File: config.mk
export PLATFORM = asap7
export DESIGN_NAME = ser_lane_sequencer
export DESIGN_NICKNAME = d
export VERILOG_FILES = /design/src/rtl/ser_seq_pkg.sv /design/src/rtl/ser_seq_lane_mux.sv /design/src/rtl/ser_lane_sequencer.sv
export SDC_FILE = /design/constraint.sdc
export NUM_CORES = 1
export LEC_CHECK = 0
export BUFFER_PORTS_ARGS = -buffer_cell BUFx2_ASAP7_75t_R
export CAP_MARGIN = 20
export CELL_PAD_IN_SITES_DETAIL_PLACEMENT = 1
export CELL_PAD_IN_SITES_GLOBAL_PLACEMENT = 2
export CORE_ASPECT_RATIO = 0.6
export CORE_MARGIN = 0.75
export CORE_UTILIZATION = 36
export CORNER = TC
export DETAILED_ROUTE_END_ITERATION = 8
export PLACE_DENSITY = 0.95
export SYNTH_ARGS = -nofsm -noshare
export SYNTH_HDL_FRONTEND = slang
export SYNTH_SLANG_ARGS = --single-unit
File: constraint.sdc
# times in ps, capacitances in fF
create_clock -name CLK -period 1505 [get_ports CLK]
set_clock_uncertainty 5 [all_clocks]
set_input_delay 75.25 -clock CLK [delete_from_list [all_inputs] [get_ports CLK]]
set_output_delay 75.25 -clock CLK [all_outputs]
set_load 5 [all_outputs]
File: src/rtl/ser_seq_pkg.sv
// Shared state encoding, serializer select codes and default patterns
// for the serializer lane sequencer.
package ser_seq_pkg;

   typedef enum logic [2:0] {
      ST_IDLE   = 3'd0,
      ST_SETTLE = 3'd1,
      ST_CLKPAT = 3'd2,
      ST_PRBS   = 3'd3,
      ST_SYNC   = 3'd4,
      ST_RUN    = 3'd5
   } seq_state_t;

   localparam logic [1:0] SEL_CLK  = 2'b00;
   localparam logic [1:0] SEL_DATA = 2'b01;
   localparam logic [1:0] SEL_PRBS = 2'b10;
   localparam logic [1:0] SEL_LOW  = 2'b11;

   localparam logic [19:0] DEF_SYNC_WORD = 20'hAF0F5;
   localparam logic [19:0] DEF_IDLE_WORD = 20'h55555;

   // Select code driven on an enabled lane in the given state.
   function automatic logic [1:0] sel_for_state(input seq_state_t st);
      logic [1:0] sel;
      case (st)
         ST_CLKPAT:       sel = SEL_CLK;
         ST_PRBS:         sel = SEL_PRBS;
         ST_SYNC, ST_RUN: sel = SEL_DATA;
         default:         sel = SEL_LOW;
      endcase
      return sel;
   endfunction

endpackage

File: src/rtl/ser_seq_lane_mux.sv
// One serializer lane: word mux (data/sync/idle/zero) plus the registered
// enable, select, ready and word outputs, all loaded from next-cycle state.
module ser_seq_lane_mux
   import ser_seq_pkg::*;
#(
   parameter int                WORD_W    = 20,
   parameter logic [WORD_W-1:0] SYNC_WORD = DEF_SYNC_WORD,
   parameter logic [WORD_W-1:0] IDLE_WORD = DEF_IDLE_WORD
) (
   input  logic              clk,
   input  logic              rst,
   input  logic              lane_on,
   input  seq_state_t        state,
   input  seq_state_t        next_state,
   input  logic              slot_zero,
   input  logic              next_slot_zero,
   input  logic [WORD_W-1:0] data_in,
   input  logic              data_valid,
   output logic              data_ready,
   output logic [WORD_W-1:0] data_ser,
   output logic              en_lane,
   output logic [1:0]        sel
);

   logic              ready_d;
   logic              en_d;
   logic [1:0]        sel_d;
   logic [WORD_W-1:0] word_d;

   // Each RUN slot's word leaves one cycle after the slot itself, the same
   // latency as accepted data; the first RUN cycle therefore carries filler.
   always_comb begin
      ready_d = 1'b0;
      en_d    = 1'b0;
      sel_d   = SEL_LOW;
      word_d  = {WORD_W{1'b0}};
      if (lane_on && (next_state != ST_IDLE)) begin
         en_d    = 1'b1;
         sel_d   = sel_for_state(next_state);
         ready_d = (next_state == ST_RUN) && !next_slot_zero;
         if (next_state == ST_SYNC) begin
            word_d = SYNC_WORD;
         end else if (next_state == ST_RUN) begin
            if (state != ST_RUN) begin
               word_d = IDLE_WORD;
            end else if (slot_zero) begin
               word_d = SYNC_WORD;
            end else if (data_valid && data_ready) begin
               word_d = data_in;
            end else begin
               word_d = IDLE_WORD;
            end
         end else begin
            word_d = {WORD_W{1'b0}};
         end
      end else begin
         en_d = 1'b0;
      end
   end

   // Lane output registers.
   always_ff @(posedge clk or posedge rst) begin
      if (rst) begin
         data_ready <= 1'b0;
         data_ser   <= {WORD_W{1'b0}};
         en_lane    <= 1'b0;
         sel        <= SEL_LOW;
      end else begin
         data_ready <= ready_d;
         data_ser   <= word_d;
         en_lane    <= en_d;
         sel        <= sel_d;
      end
   end

endmodule

File: src/rtl/ser_lane_sequencer.sv
// Bring-up and run-mode sequencer for the four-lane 20:1 serializer:
// FSM, phase counter, run-mode slot counter and the per-lane muxes.
module ser_lane_sequencer
   import ser_seq_pkg::*;
#(
   parameter int                NUM_LANES     = 4,
   parameter int                WORD_W        = 20,
   parameter int                SETTLE_WORDS  = 16,
   parameter int                CLKPAT_WORDS  = 64,
   parameter int                PRBS_WORDS    = 1024,
   parameter int                SYNC_WORDS    = 32,
   parameter int                SYNC_INTERVAL = 32,
   parameter logic [WORD_W-1:0] SYNC_WORD     = DEF_SYNC_WORD,
   parameter logic [WORD_W-1:0] IDLE_WORD     = DEF_IDLE_WORD
) (
   input  logic                        CLK,
   input  logic                        RST,
   input  logic [NUM_LANES-1:0]        CFG_EN_LANE,
   input  logic                        CFG_START,
   input  logic                        CFG_STOP,
   input  logic [NUM_LANES*WORD_W-1:0] DATA_IN,
   input  logic [NUM_LANES-1:0]        DATA_VALID,
   output logic [NUM_LANES-1:0]        DATA_READY,
   output logic [NUM_LANES*WORD_W-1:0] DATA_SER,
   output logic [NUM_LANES-1:0]        EN_LANE,
   output logic [2*NUM_LANES-1:0]      SER_SEL_OUT,
   output logic                        LANES_UP,
   output logic [2:0]                  STATE
);

   localparam int MAX_A   = (SETTLE_WORDS > CLKPAT_WORDS) ? SETTLE_WORDS : CLKPAT_WORDS;
   localparam int MAX_B   = (PRBS_WORDS > SYNC_WORDS) ? PRBS_WORDS : SYNC_WORDS;
   localparam int MAX_LEN = (MAX_A > MAX_B) ? MAX_A : MAX_B;
   localparam int PHASE_W = ($clog2(MAX_LEN) < 1) ? 1 : $clog2(MAX_LEN);
   localparam int SLOT_W  = ($clog2(SYNC_INTERVAL) < 1) ? 1 : $clog2(SYNC_INTERVAL);

   localparam logic [PHASE_W-1:0] SETTLE_LAST = PHASE_W'(SETTLE_WORDS - 1);
   localparam logic [PHASE_W-1:0] CLKPAT_LAST = PHASE_W'(CLKPAT_WORDS - 1);
   localparam logic [PHASE_W-1:0] PRBS_LAST   = PHASE_W'(PRBS_WORDS - 1);
   localparam logic [PHASE_W-1:0] SYNC_LAST   = PHASE_W'(SYNC_WORDS - 1);
   localparam logic [SLOT_W-1:0]  SLOT_LAST   = SLOT_W'(SYNC_INTERVAL - 1);

   seq_state_t           state;
   seq_state_t           next_state;
   logic [PHASE_W-1:0]   phase;
   logic [PHASE_W-1:0]   next_phase;
   logic [SLOT_W-1:0]    slot;
   logic [SLOT_W-1:0]    next_slot;
   logic [NUM_LANES-1:0] lane_mask;
   logic [NUM_LANES-1:0] next_mask;
   logic                 start_ok;
   logic                 lanes_up;

   // Next-state, phase, slot and lane-mask logic; STOP overrides everything.
   always_comb begin
      next_state = state;
      start_ok   = 1'b0;
      case (state)
         ST_IDLE: begin
            if (CFG_START && (CFG_EN_LANE != {NUM_LANES{1'b0}})) begin
               next_state = ST_SETTLE;
               start_ok   = 1'b1;
            end else begin
               next_state = ST_IDLE;
            end
         end
         ST_SETTLE: next_state = (phase == SETTLE_LAST) ? ST_CLKPAT : ST_SETTLE;
         ST_CLKPAT: next_state = (phase == CLKPAT_LAST) ? ST_PRBS   : ST_CLKPAT;
         ST_PRBS:   next_state = (phase == PRBS_LAST)   ? ST_SYNC   : ST_PRBS;
         ST_SYNC:   next_state = (phase == SYNC_LAST)   ? ST_RUN    : ST_SYNC;
         ST_RUN:    next_state = ST_RUN;
         default:   next_state = ST_IDLE;
      endcase
      if (CFG_STOP) begin
         next_state = ST_IDLE;
         start_ok   = 1'b0;
      end else begin
         start_ok   = start_ok;
      end

      if (CFG_STOP) begin
         next_mask = {NUM_LANES{1'b0}};
      end else if (start_ok) begin
         next_mask = CFG_EN_LANE;
      end else begin
         next_mask = lane_mask;
      end

      if ((next_state != state) || (state == ST_IDLE) || (state == ST_RUN)) begin
         next_phase = {PHASE_W{1'b0}};
      end else begin
         next_phase = phase + 1'b1;
      end

      // The slot counter is shared by all lanes so sync slots stay aligned.
      if ((next_state == ST_RUN) && (state == ST_RUN)) begin
         next_slot = (slot == SLOT_LAST) ? {SLOT_W{1'b0}} : slot + 1'b1;
      end else begin
         next_slot = {SLOT_W{1'b0}};
      end
   end

   // State, counters and mask registers.
   always_ff @(posedge CLK or posedge RST) begin
      if (RST) begin
         state     <= ST_IDLE;
         phase     <= {PHASE_W{1'b0}};
         slot      <= {SLOT_W{1'b0}};
         lane_mask <= {NUM_LANES{1'b0}};
         lanes_up  <= 1'b0;
      end else begin
         state     <= next_state;
         phase     <= next_phase;
         slot      <= next_slot;
         lane_mask <= next_mask;
         lanes_up  <= (next_state == ST_RUN);
      end
   end

   assign STATE    = state;
   assign LANES_UP = lanes_up;

   for (genvar i = 0; i < NUM_LANES; i++) begin : g_lane
      ser_seq_lane_mux #(
         .WORD_W    (WORD_W),
         .SYNC_WORD (SYNC_WORD),
         .IDLE_WORD (IDLE_WORD)
      ) u_lane (
         .clk            (CLK),
         .rst            (RST),
         .lane_on        (next_mask[i]),
         .state          (state),
         .next_state     (next_state),
         .slot_zero      (slot == {SLOT_W{1'b0}}),
         .next_slot_zero (next_slot == {SLOT_W{1'b0}}),
         .data_in        (DATA_IN[i*WORD_W +: WORD_W]),
         .data_valid     (DATA_VALID[i]),
         .data_ready     (DATA_READY[i]),
         .data_ser       (DATA_SER[i*WORD_W +: WORD_W]),
         .en_lane        (EN_LANE[i]),
         .sel            (SER_SEL_OUT[2*i +: 2])
      );
   end

endmodule

==> impl_metrics.ini, run 1 <==
[clock_tree]
h-tree-depth = 4
cts_buffers = 17
clk-insertion-delay-late_ps = 84
clockBufferDepth = 2
cts_root_buf = BUFx4
cts_tree = done
clk_pin_slew_worst_paths_ps = 15
clock-sinks = 119

[sta]
timing.final.ws_setup_ps = 1087
fin_crit_sh_pct = 27.8
finalCriticalPeriod_ps = 418
max_freq_mhz = 2390
tns_ps = 0
hold_viol = 0
rsz0062_at_grt = no
max_slew_margin_pct = 33.9
finalSetupViolations = 0
slew_viol_final = 0
worstMarginPinSlew_ps = 212

[logic_synthesis]
synth_commonest_cells = DFFASRHQNx1 (119), INVx1 (109), AO21x1 (56)
yosys-top-cells-area = DFFASRHQNx1 (58%), OA21x2 (6.9%), AO21x1 (6.3%)
avgSynthCellArea_um2 = 0.151
synthCells = 513
ys_seq_area_share_pct = 58.4
syn-cell-area_um2 = 77.3
synth_area_leader_cell = DFFASRHQNx1
synth_top_cell_area_share_pct = 58.4
ys_warn_count = 1
yosys.cell_count.top_type = DFFASRHQNx1
ys.flop_type = DFFASRHQNx1
synthArstFlopShare_pct = 100
synth_seq_cells = 119
synth.distinct_cells = 35

[placed_design]
dpl.hpwl_mm = 1.49
post_dp_cell_area_um2 = 96.9
place_ws_ps = 1094
gp_congestion = 0.564
portBuffers = 191

[final_layout]
drive_gt1_share_pct = 41.6
design_area_um2 = 103
final_net_count = 921
area_delta_synth_final_pct = 32.8
final_util_pct = 49.1
insertedDiodeCount = 0
fillers = 1430

[global_route]
grt_max_degree = 61
grt_pass1_wl_mm = 2.87
grt_pass1_vias = 5520
grt_overflow = 0
grtUsageTotal_pct = 8.91

[setup_path]
critPathKind = flip-flop to flip-flop
startpoint_type = flip-flop
endpoint_kind = flip-flop
cp.arrival_ps = 476
worstPathMaxFanout = 10
required_ps = 1563

[drt]
vias = 5855
routedWlPerCell_um = 2.07
drc = 0
wl_mm = 1.91
drtIter0Drc = 215
avgViaCountPerCell = 6.34
antenna_left = 0
first_pass_iters = 4

[min_path]
worstHoldPathType = input pin to flip-flop

[power]
p_leak_uw = 0.0813
p_total_uw = 166
ir_drop_v = 0.000666
p_per_area_nw_per_um2 = 1610

[floorplan]
fp.dieH_um = 12.9
core_area_um2 = 209
num_rows = 41
initial_core_util_pct = 36.9
fp.dieW_um = 20.4
num_io_pins = 192
die_area_um2 = 262

[run]
cap_viol_max_count = 0

[outcome]
outcome = complete, no violations
[report_power, final]
group | internal (uW) | switching [uW] | total [uW]
Combinational | 4.78 | 8.10 | 12.9
Clock | 55.8 | 43.2 | 99.0
Sequential | 53.5 | 0.377 | 53.9
[flip-flops by register name, indices dropped and copies added, names as in the netlist]
name,cells
g_lane.u_lane.data_ser,80
phase,10
g_lane.u_lane.sel,8
slot,5
g_lane.u_lane.data_ready,4
g_lane.u_lane.en_lane,4
lane_mask,4
STATE,3
LANES_UP,1
[through the flow]
step           instances  hold WS (ps)
2_1_floorplan        631          66.1
3_3_place_gp         883          68.3
3_5_place_dp         883          69.7
4_1_cts              917        0.0488
5_1_grt              924         0.203
6_report             924          5.97
[what timing repair did]
item                                   in CTS  in global routing
resized for setup                           0                  0
hold buffers                                2                  7
setup buffers                               0                  0
endpoints found under the hold margin       2                  7
[worst max-delay path, stage by stage, from the launching register on]
cell and delay (ps):
DFFASRHQNx1 82, OR4x2 58, OR5x1 62, AND4x2 35, OR5x1 51, AOI211x1 55, OA211x2 46
[logic make-up after synthesis]
kind of cell,Yosys count,share of synthesized area [%]
and+or+nand+nor,123,14.7
DFF,119,58.4
xor gates and xnor gates,6,1.24
other,1,0.0566
buffers and inverters,135,9.13
AOI/OAI and AO/OA,129,16.5
[cell usage in the layout, fill, tap and decap left out, types with 5 or more instances in the layout]
| master | count |
|---|---|
| INVx1 | 108 |
| OA211x2 | 9 |
| BUFx2 | 201 |
| NAND2x1 | 20 |
| XOR2x2 | 6 |
| NOR2x1 | 9 |
| AND3x1 | 21 |
| AO21x1 | 56 |
| TIEHIx1 | 119 |
| DFFASRHQNx1 | 119 |
| OR2x2 | 8 |
| OR3x1 | 15 |
| AND4x1 | 5 |
| AND2x2 | 25 |
| BUFx10 | 16 |
| OAI21x1 | 5 |
| OA21x2 | 52 |
[per-layer routing]
layer / track usage, % / wire [um] / vias to the layer above / share of wire [%]
M7: 0 / 0 / - / 0
M6: 0 / 0 / 0 / 0
M5: 2.55 / 72 / 0 / 3.8
M4: 5.07 / 277 / 108 / 14
M3: 14.6 / 769 / 452 / 40
M2: 22.4 / 793 / 3142 / 41
M1: - / - / 2153 / -
[worst paths after layout]
kind,startpoint,slack (ps),endpoint,depth (start not counted)
max reg2reg,phase[4],1087,phase[3],6
min reg2reg,slot[3],70,slot[3],2
max in group asynchronous,RST,1243,g_lane[3].u_lane.sel[0],3
max,phase[4],1087,phase[3],6
min in group asynchronous,RST,24,g_lane[0].u_lane.data_ser[14],2
min,DATA_IN[63],6,g_lane[3].u_lane.data_ser[3],2
[cell type report]
class                   count  area [um2]  area share, %
repair buffers            201        14.7           14.3
clock buffers              20        3.79           3.69
multi-input cells         258        25.1           24.4
tie cells                 119        5.21           5.07
flip-flops and latches    119        45.1           43.9
well taps                  82        2.39           2.33
inverters                 113        5.06           4.93
clock inverters            12        1.36           1.32
(Power assumes the default switching activity.)
==> inputs of run 2 (changes only) <==
--- a/config.mk
+++ b/config.mk
@@ -11,10 +11,10 @@
 export CELL_PAD_IN_SITES_GLOBAL_PLACEMENT = 2
 export CORE_ASPECT_RATIO = 0.6
 export CORE_MARGIN = 0.75
-export CORE_UTILIZATION = 36
+export CORE_UTILIZATION = 30
 export CORNER = TC
 export DETAILED_ROUTE_END_ITERATION = 8
-export PLACE_DENSITY = 0.95
+export PLACE_DENSITY = 0.88
 export SYNTH_ARGS = -nofsm -noshare
 export SYNTH_HDL_FRONTEND = slang
 export SYNTH_SLANG_ARGS = --single-unit
==> constraint.sdc (replaced) <==
# times in ps, capacitances in fF
create_clock -name CLK -period 370 [get_ports CLK]
set_clock_uncertainty 5 [all_clocks]
set_input_delay 18.5 -clock CLK [delete_from_list [all_inputs] [get_ports CLK]]
set_output_delay 18.5 -clock CLK [all_outputs]
set_load 5 [all_outputs]
==> run 2 against run 1 <==
  * Fmax grew 15%
  * Sequential power grew to 4.1 times the previous value
  * Clock-buffer cell count rose by 5
  * Cell area rose by 22%
  * Final cell count rose by 33%
  * Setup slack worse by 1100 ps
  * Global-route usage is 0.53 points higher
  * Non-clock buffer count increased by 298
  * Wire length grew 35%
  * Flip-flop and latch count unchanged
  * First-iteration DRC count down 7.4%
  * Largest cell class unchanged
==> impl_metrics.ini, run 2 (synthesis gave the netlist of run 1 again) <==
[outcome]
outcome = complete, no violations

[sta]
max_freq_mhz = 2750
timing.final.ws_setup_ps = 5.98
tns_ps = 0
finalCriticalPeriod_ps = 364
finalSetupViolations = 0
hold_viol = 0
whs_ps = 4.16
max_slew_margin_pct = 64.8
worstMarginPinSlew_ps = 113
fin_crit_sh_pct = 98.4
slew_viol_final = 0

[global_route]
grt_pass1_wl_mm = 3.57
grt_max_degree = 34
grt_use_m2_pct = 22.6
grtUsageTotal_pct = 9.43
busiest_layer = M2
grt_overflow = 0
grt_use_m3_pct = 17.3
m4_usage_pct = 3.37
grt_pass1_vias = 6846

[drt]
antenna_left = 0
drtIter0Drc = 199
wl_mm = 2.58
routedWlPerCell_um = 2.10
first_pass_iters = 4
avgViaCountPerCell = 6.08
drc = 0
vias = 7461

[floorplan]
die_area_um2 = 310
fp.dieW_um = 22.2
core_area_um2 = 251
fp.dieH_um = 13.9
num_rows = 45
num_io_pins = 192
initial_core_util_pct = 30.8

[final_layout]
mostFrequentLayoutCells = BUFx2 (474), DFFASRHQNx1 (119), TIEHIx1 (119), INVx1 (108), AO21x1 (56)
drive_gt1_share_pct = 56.8
area_delta_synth_final_pct = 61.5
regMostFlops = g_lane.u_lane.data_ser
final_util_pct = 49.7
reg_top3 = g_lane.u_lane.data_ser (80), phase (10), g_lane.u_lane.sel (8)
largest_reg_flops = 80
layout_commonest_cell = BUFx2
final_net_count = 1219
insertedDiodeCount = 0
fillers = 1780

[setup_path]
crit_path_max_incr_delay_ps = 61
critPathKind = flip-flop to flip-flop
slowest_stage = DFFASRHQNx1
endpoint_kind = flip-flop
crit_buf_inv = 2
required_ps = 442
worstPathMaxFanout = 9
crit_top_cell = OA211x2
startpoint_type = flip-flop
path_cells = BUFx3 > OR4x1 > OR4x2 > AO21x2 > OA211x2 > OA211x2 > OA21x2 > BUFx2
crit_family = compound AO/OA/AOI/OAI gates
cp.arrival_ps = 436

[power]
p_total_uw = 728
swShare_pct = 28.2
internal_power_uw = 522
seqPwrFrac_pct = 30.1
p_leak_uw = 0.110
p_clk_share_pct = 57.0
ir_drop_v = 0.00298
pwr-share-comb_pct = 12.9
p_sw_uw = 206
p_per_area_nw_per_um2 = 5830

[clock_tree]
clk_pin_slew_worst_paths_ps = 15
clock-sinks = 119
cts_root_buf = BUFx4
cts_tree = done
clockBufferDepth = 2
clk-insertion-delay-late_ps = 84
cts_buffers = 17
h-tree-depth = 4

[placed_design]
gp_congestion = 0.571
portBuffers = 191
place_ws_ps = 13.4
dpl.hpwl_mm = 1.63

[run]
cap_viol_max_count = 0

[min_path]
worstHoldPathType = input pin to flip-flop
[run 2: final timing paths]
path / slack [ps] / to / start / cells past startpoint
min reg2reg: 70 / slot[3] / slot[3] / 2
max: 6 / g_lane[2].u_lane.data_ser[8] / phase[3] / 8
min: 4 / g_lane[3].u_lane.data_ser[12] / DATA_IN[72] / 5
max reg2reg: 6 / g_lane[2].u_lane.data_ser[8] / phase[3] / 8
min in group asynchronous: 17 / g_lane[1].u_lane.sel[1] / RST / 6
max in group asynchronous: 251 / phase[5] / RST / 7
[run 2: metrics by stage]
stage,cells,cell area [um2]
4_1_cts,1135,118
6_report,1228,125
3_5_place_dp,914,99.1
3_3_place_gp,914,99.1
5_1_grt,1228,125
2_1_floorplan,631,82.5
[run 2: cell type report]
cell class              count  area (um2)  share of cell area (%)
flip-flops and latches    119        45.1                    36.1
multi-input cells         258        25.1                    20.1
inverters                 113        5.06                    4.05
repair buffers            499        36.8                    29.5
tie cells                 119        5.21                    4.17
clock buffers              25        4.58                    3.67
well taps                  90        2.62                    2.10
clock inverters             5       0.423                   0.339
[run 2: worst min-delay path, stage by stage]
cell	delay, ps
BUFx2	16
BUFx2	17
BUFx2	17
OA21x2	22
BUFx2	17
[run 2: metal layers]
layer  share of wire [%]  vias to the layer above  wire, um
M1                     -                     2747         -
M3                    48                      552      1240
M4                    12                      131       310
M2                    36                     4031       926
M6                     0                        0         0
M5                   3.9                        0       100
M7                     0                        -         0
[run 2: power by group through the flow]
stage | clock network (uW) | logic (uW) | registers (uW)
2_1_floorplan | 0 | 30.2 | 224
3_3_place_gp | 0 | 54.0 | 224
3_5_place_dp | 0 | 54.2 | 224
4_1_cts | 418 | 77.5 | 219
5_1_grt | 433 | 98.8 | 219
6_report | 415 | 93.7 | 219
[run 2: timing repair]
action | CTS | global route
setup endpoints to repair | 0 | 8
setup buffers | 0 | 4
endpoints found under the hold margin | 132 | 61
hold buffers | 191 | 89
resized for setup | 0 | 0
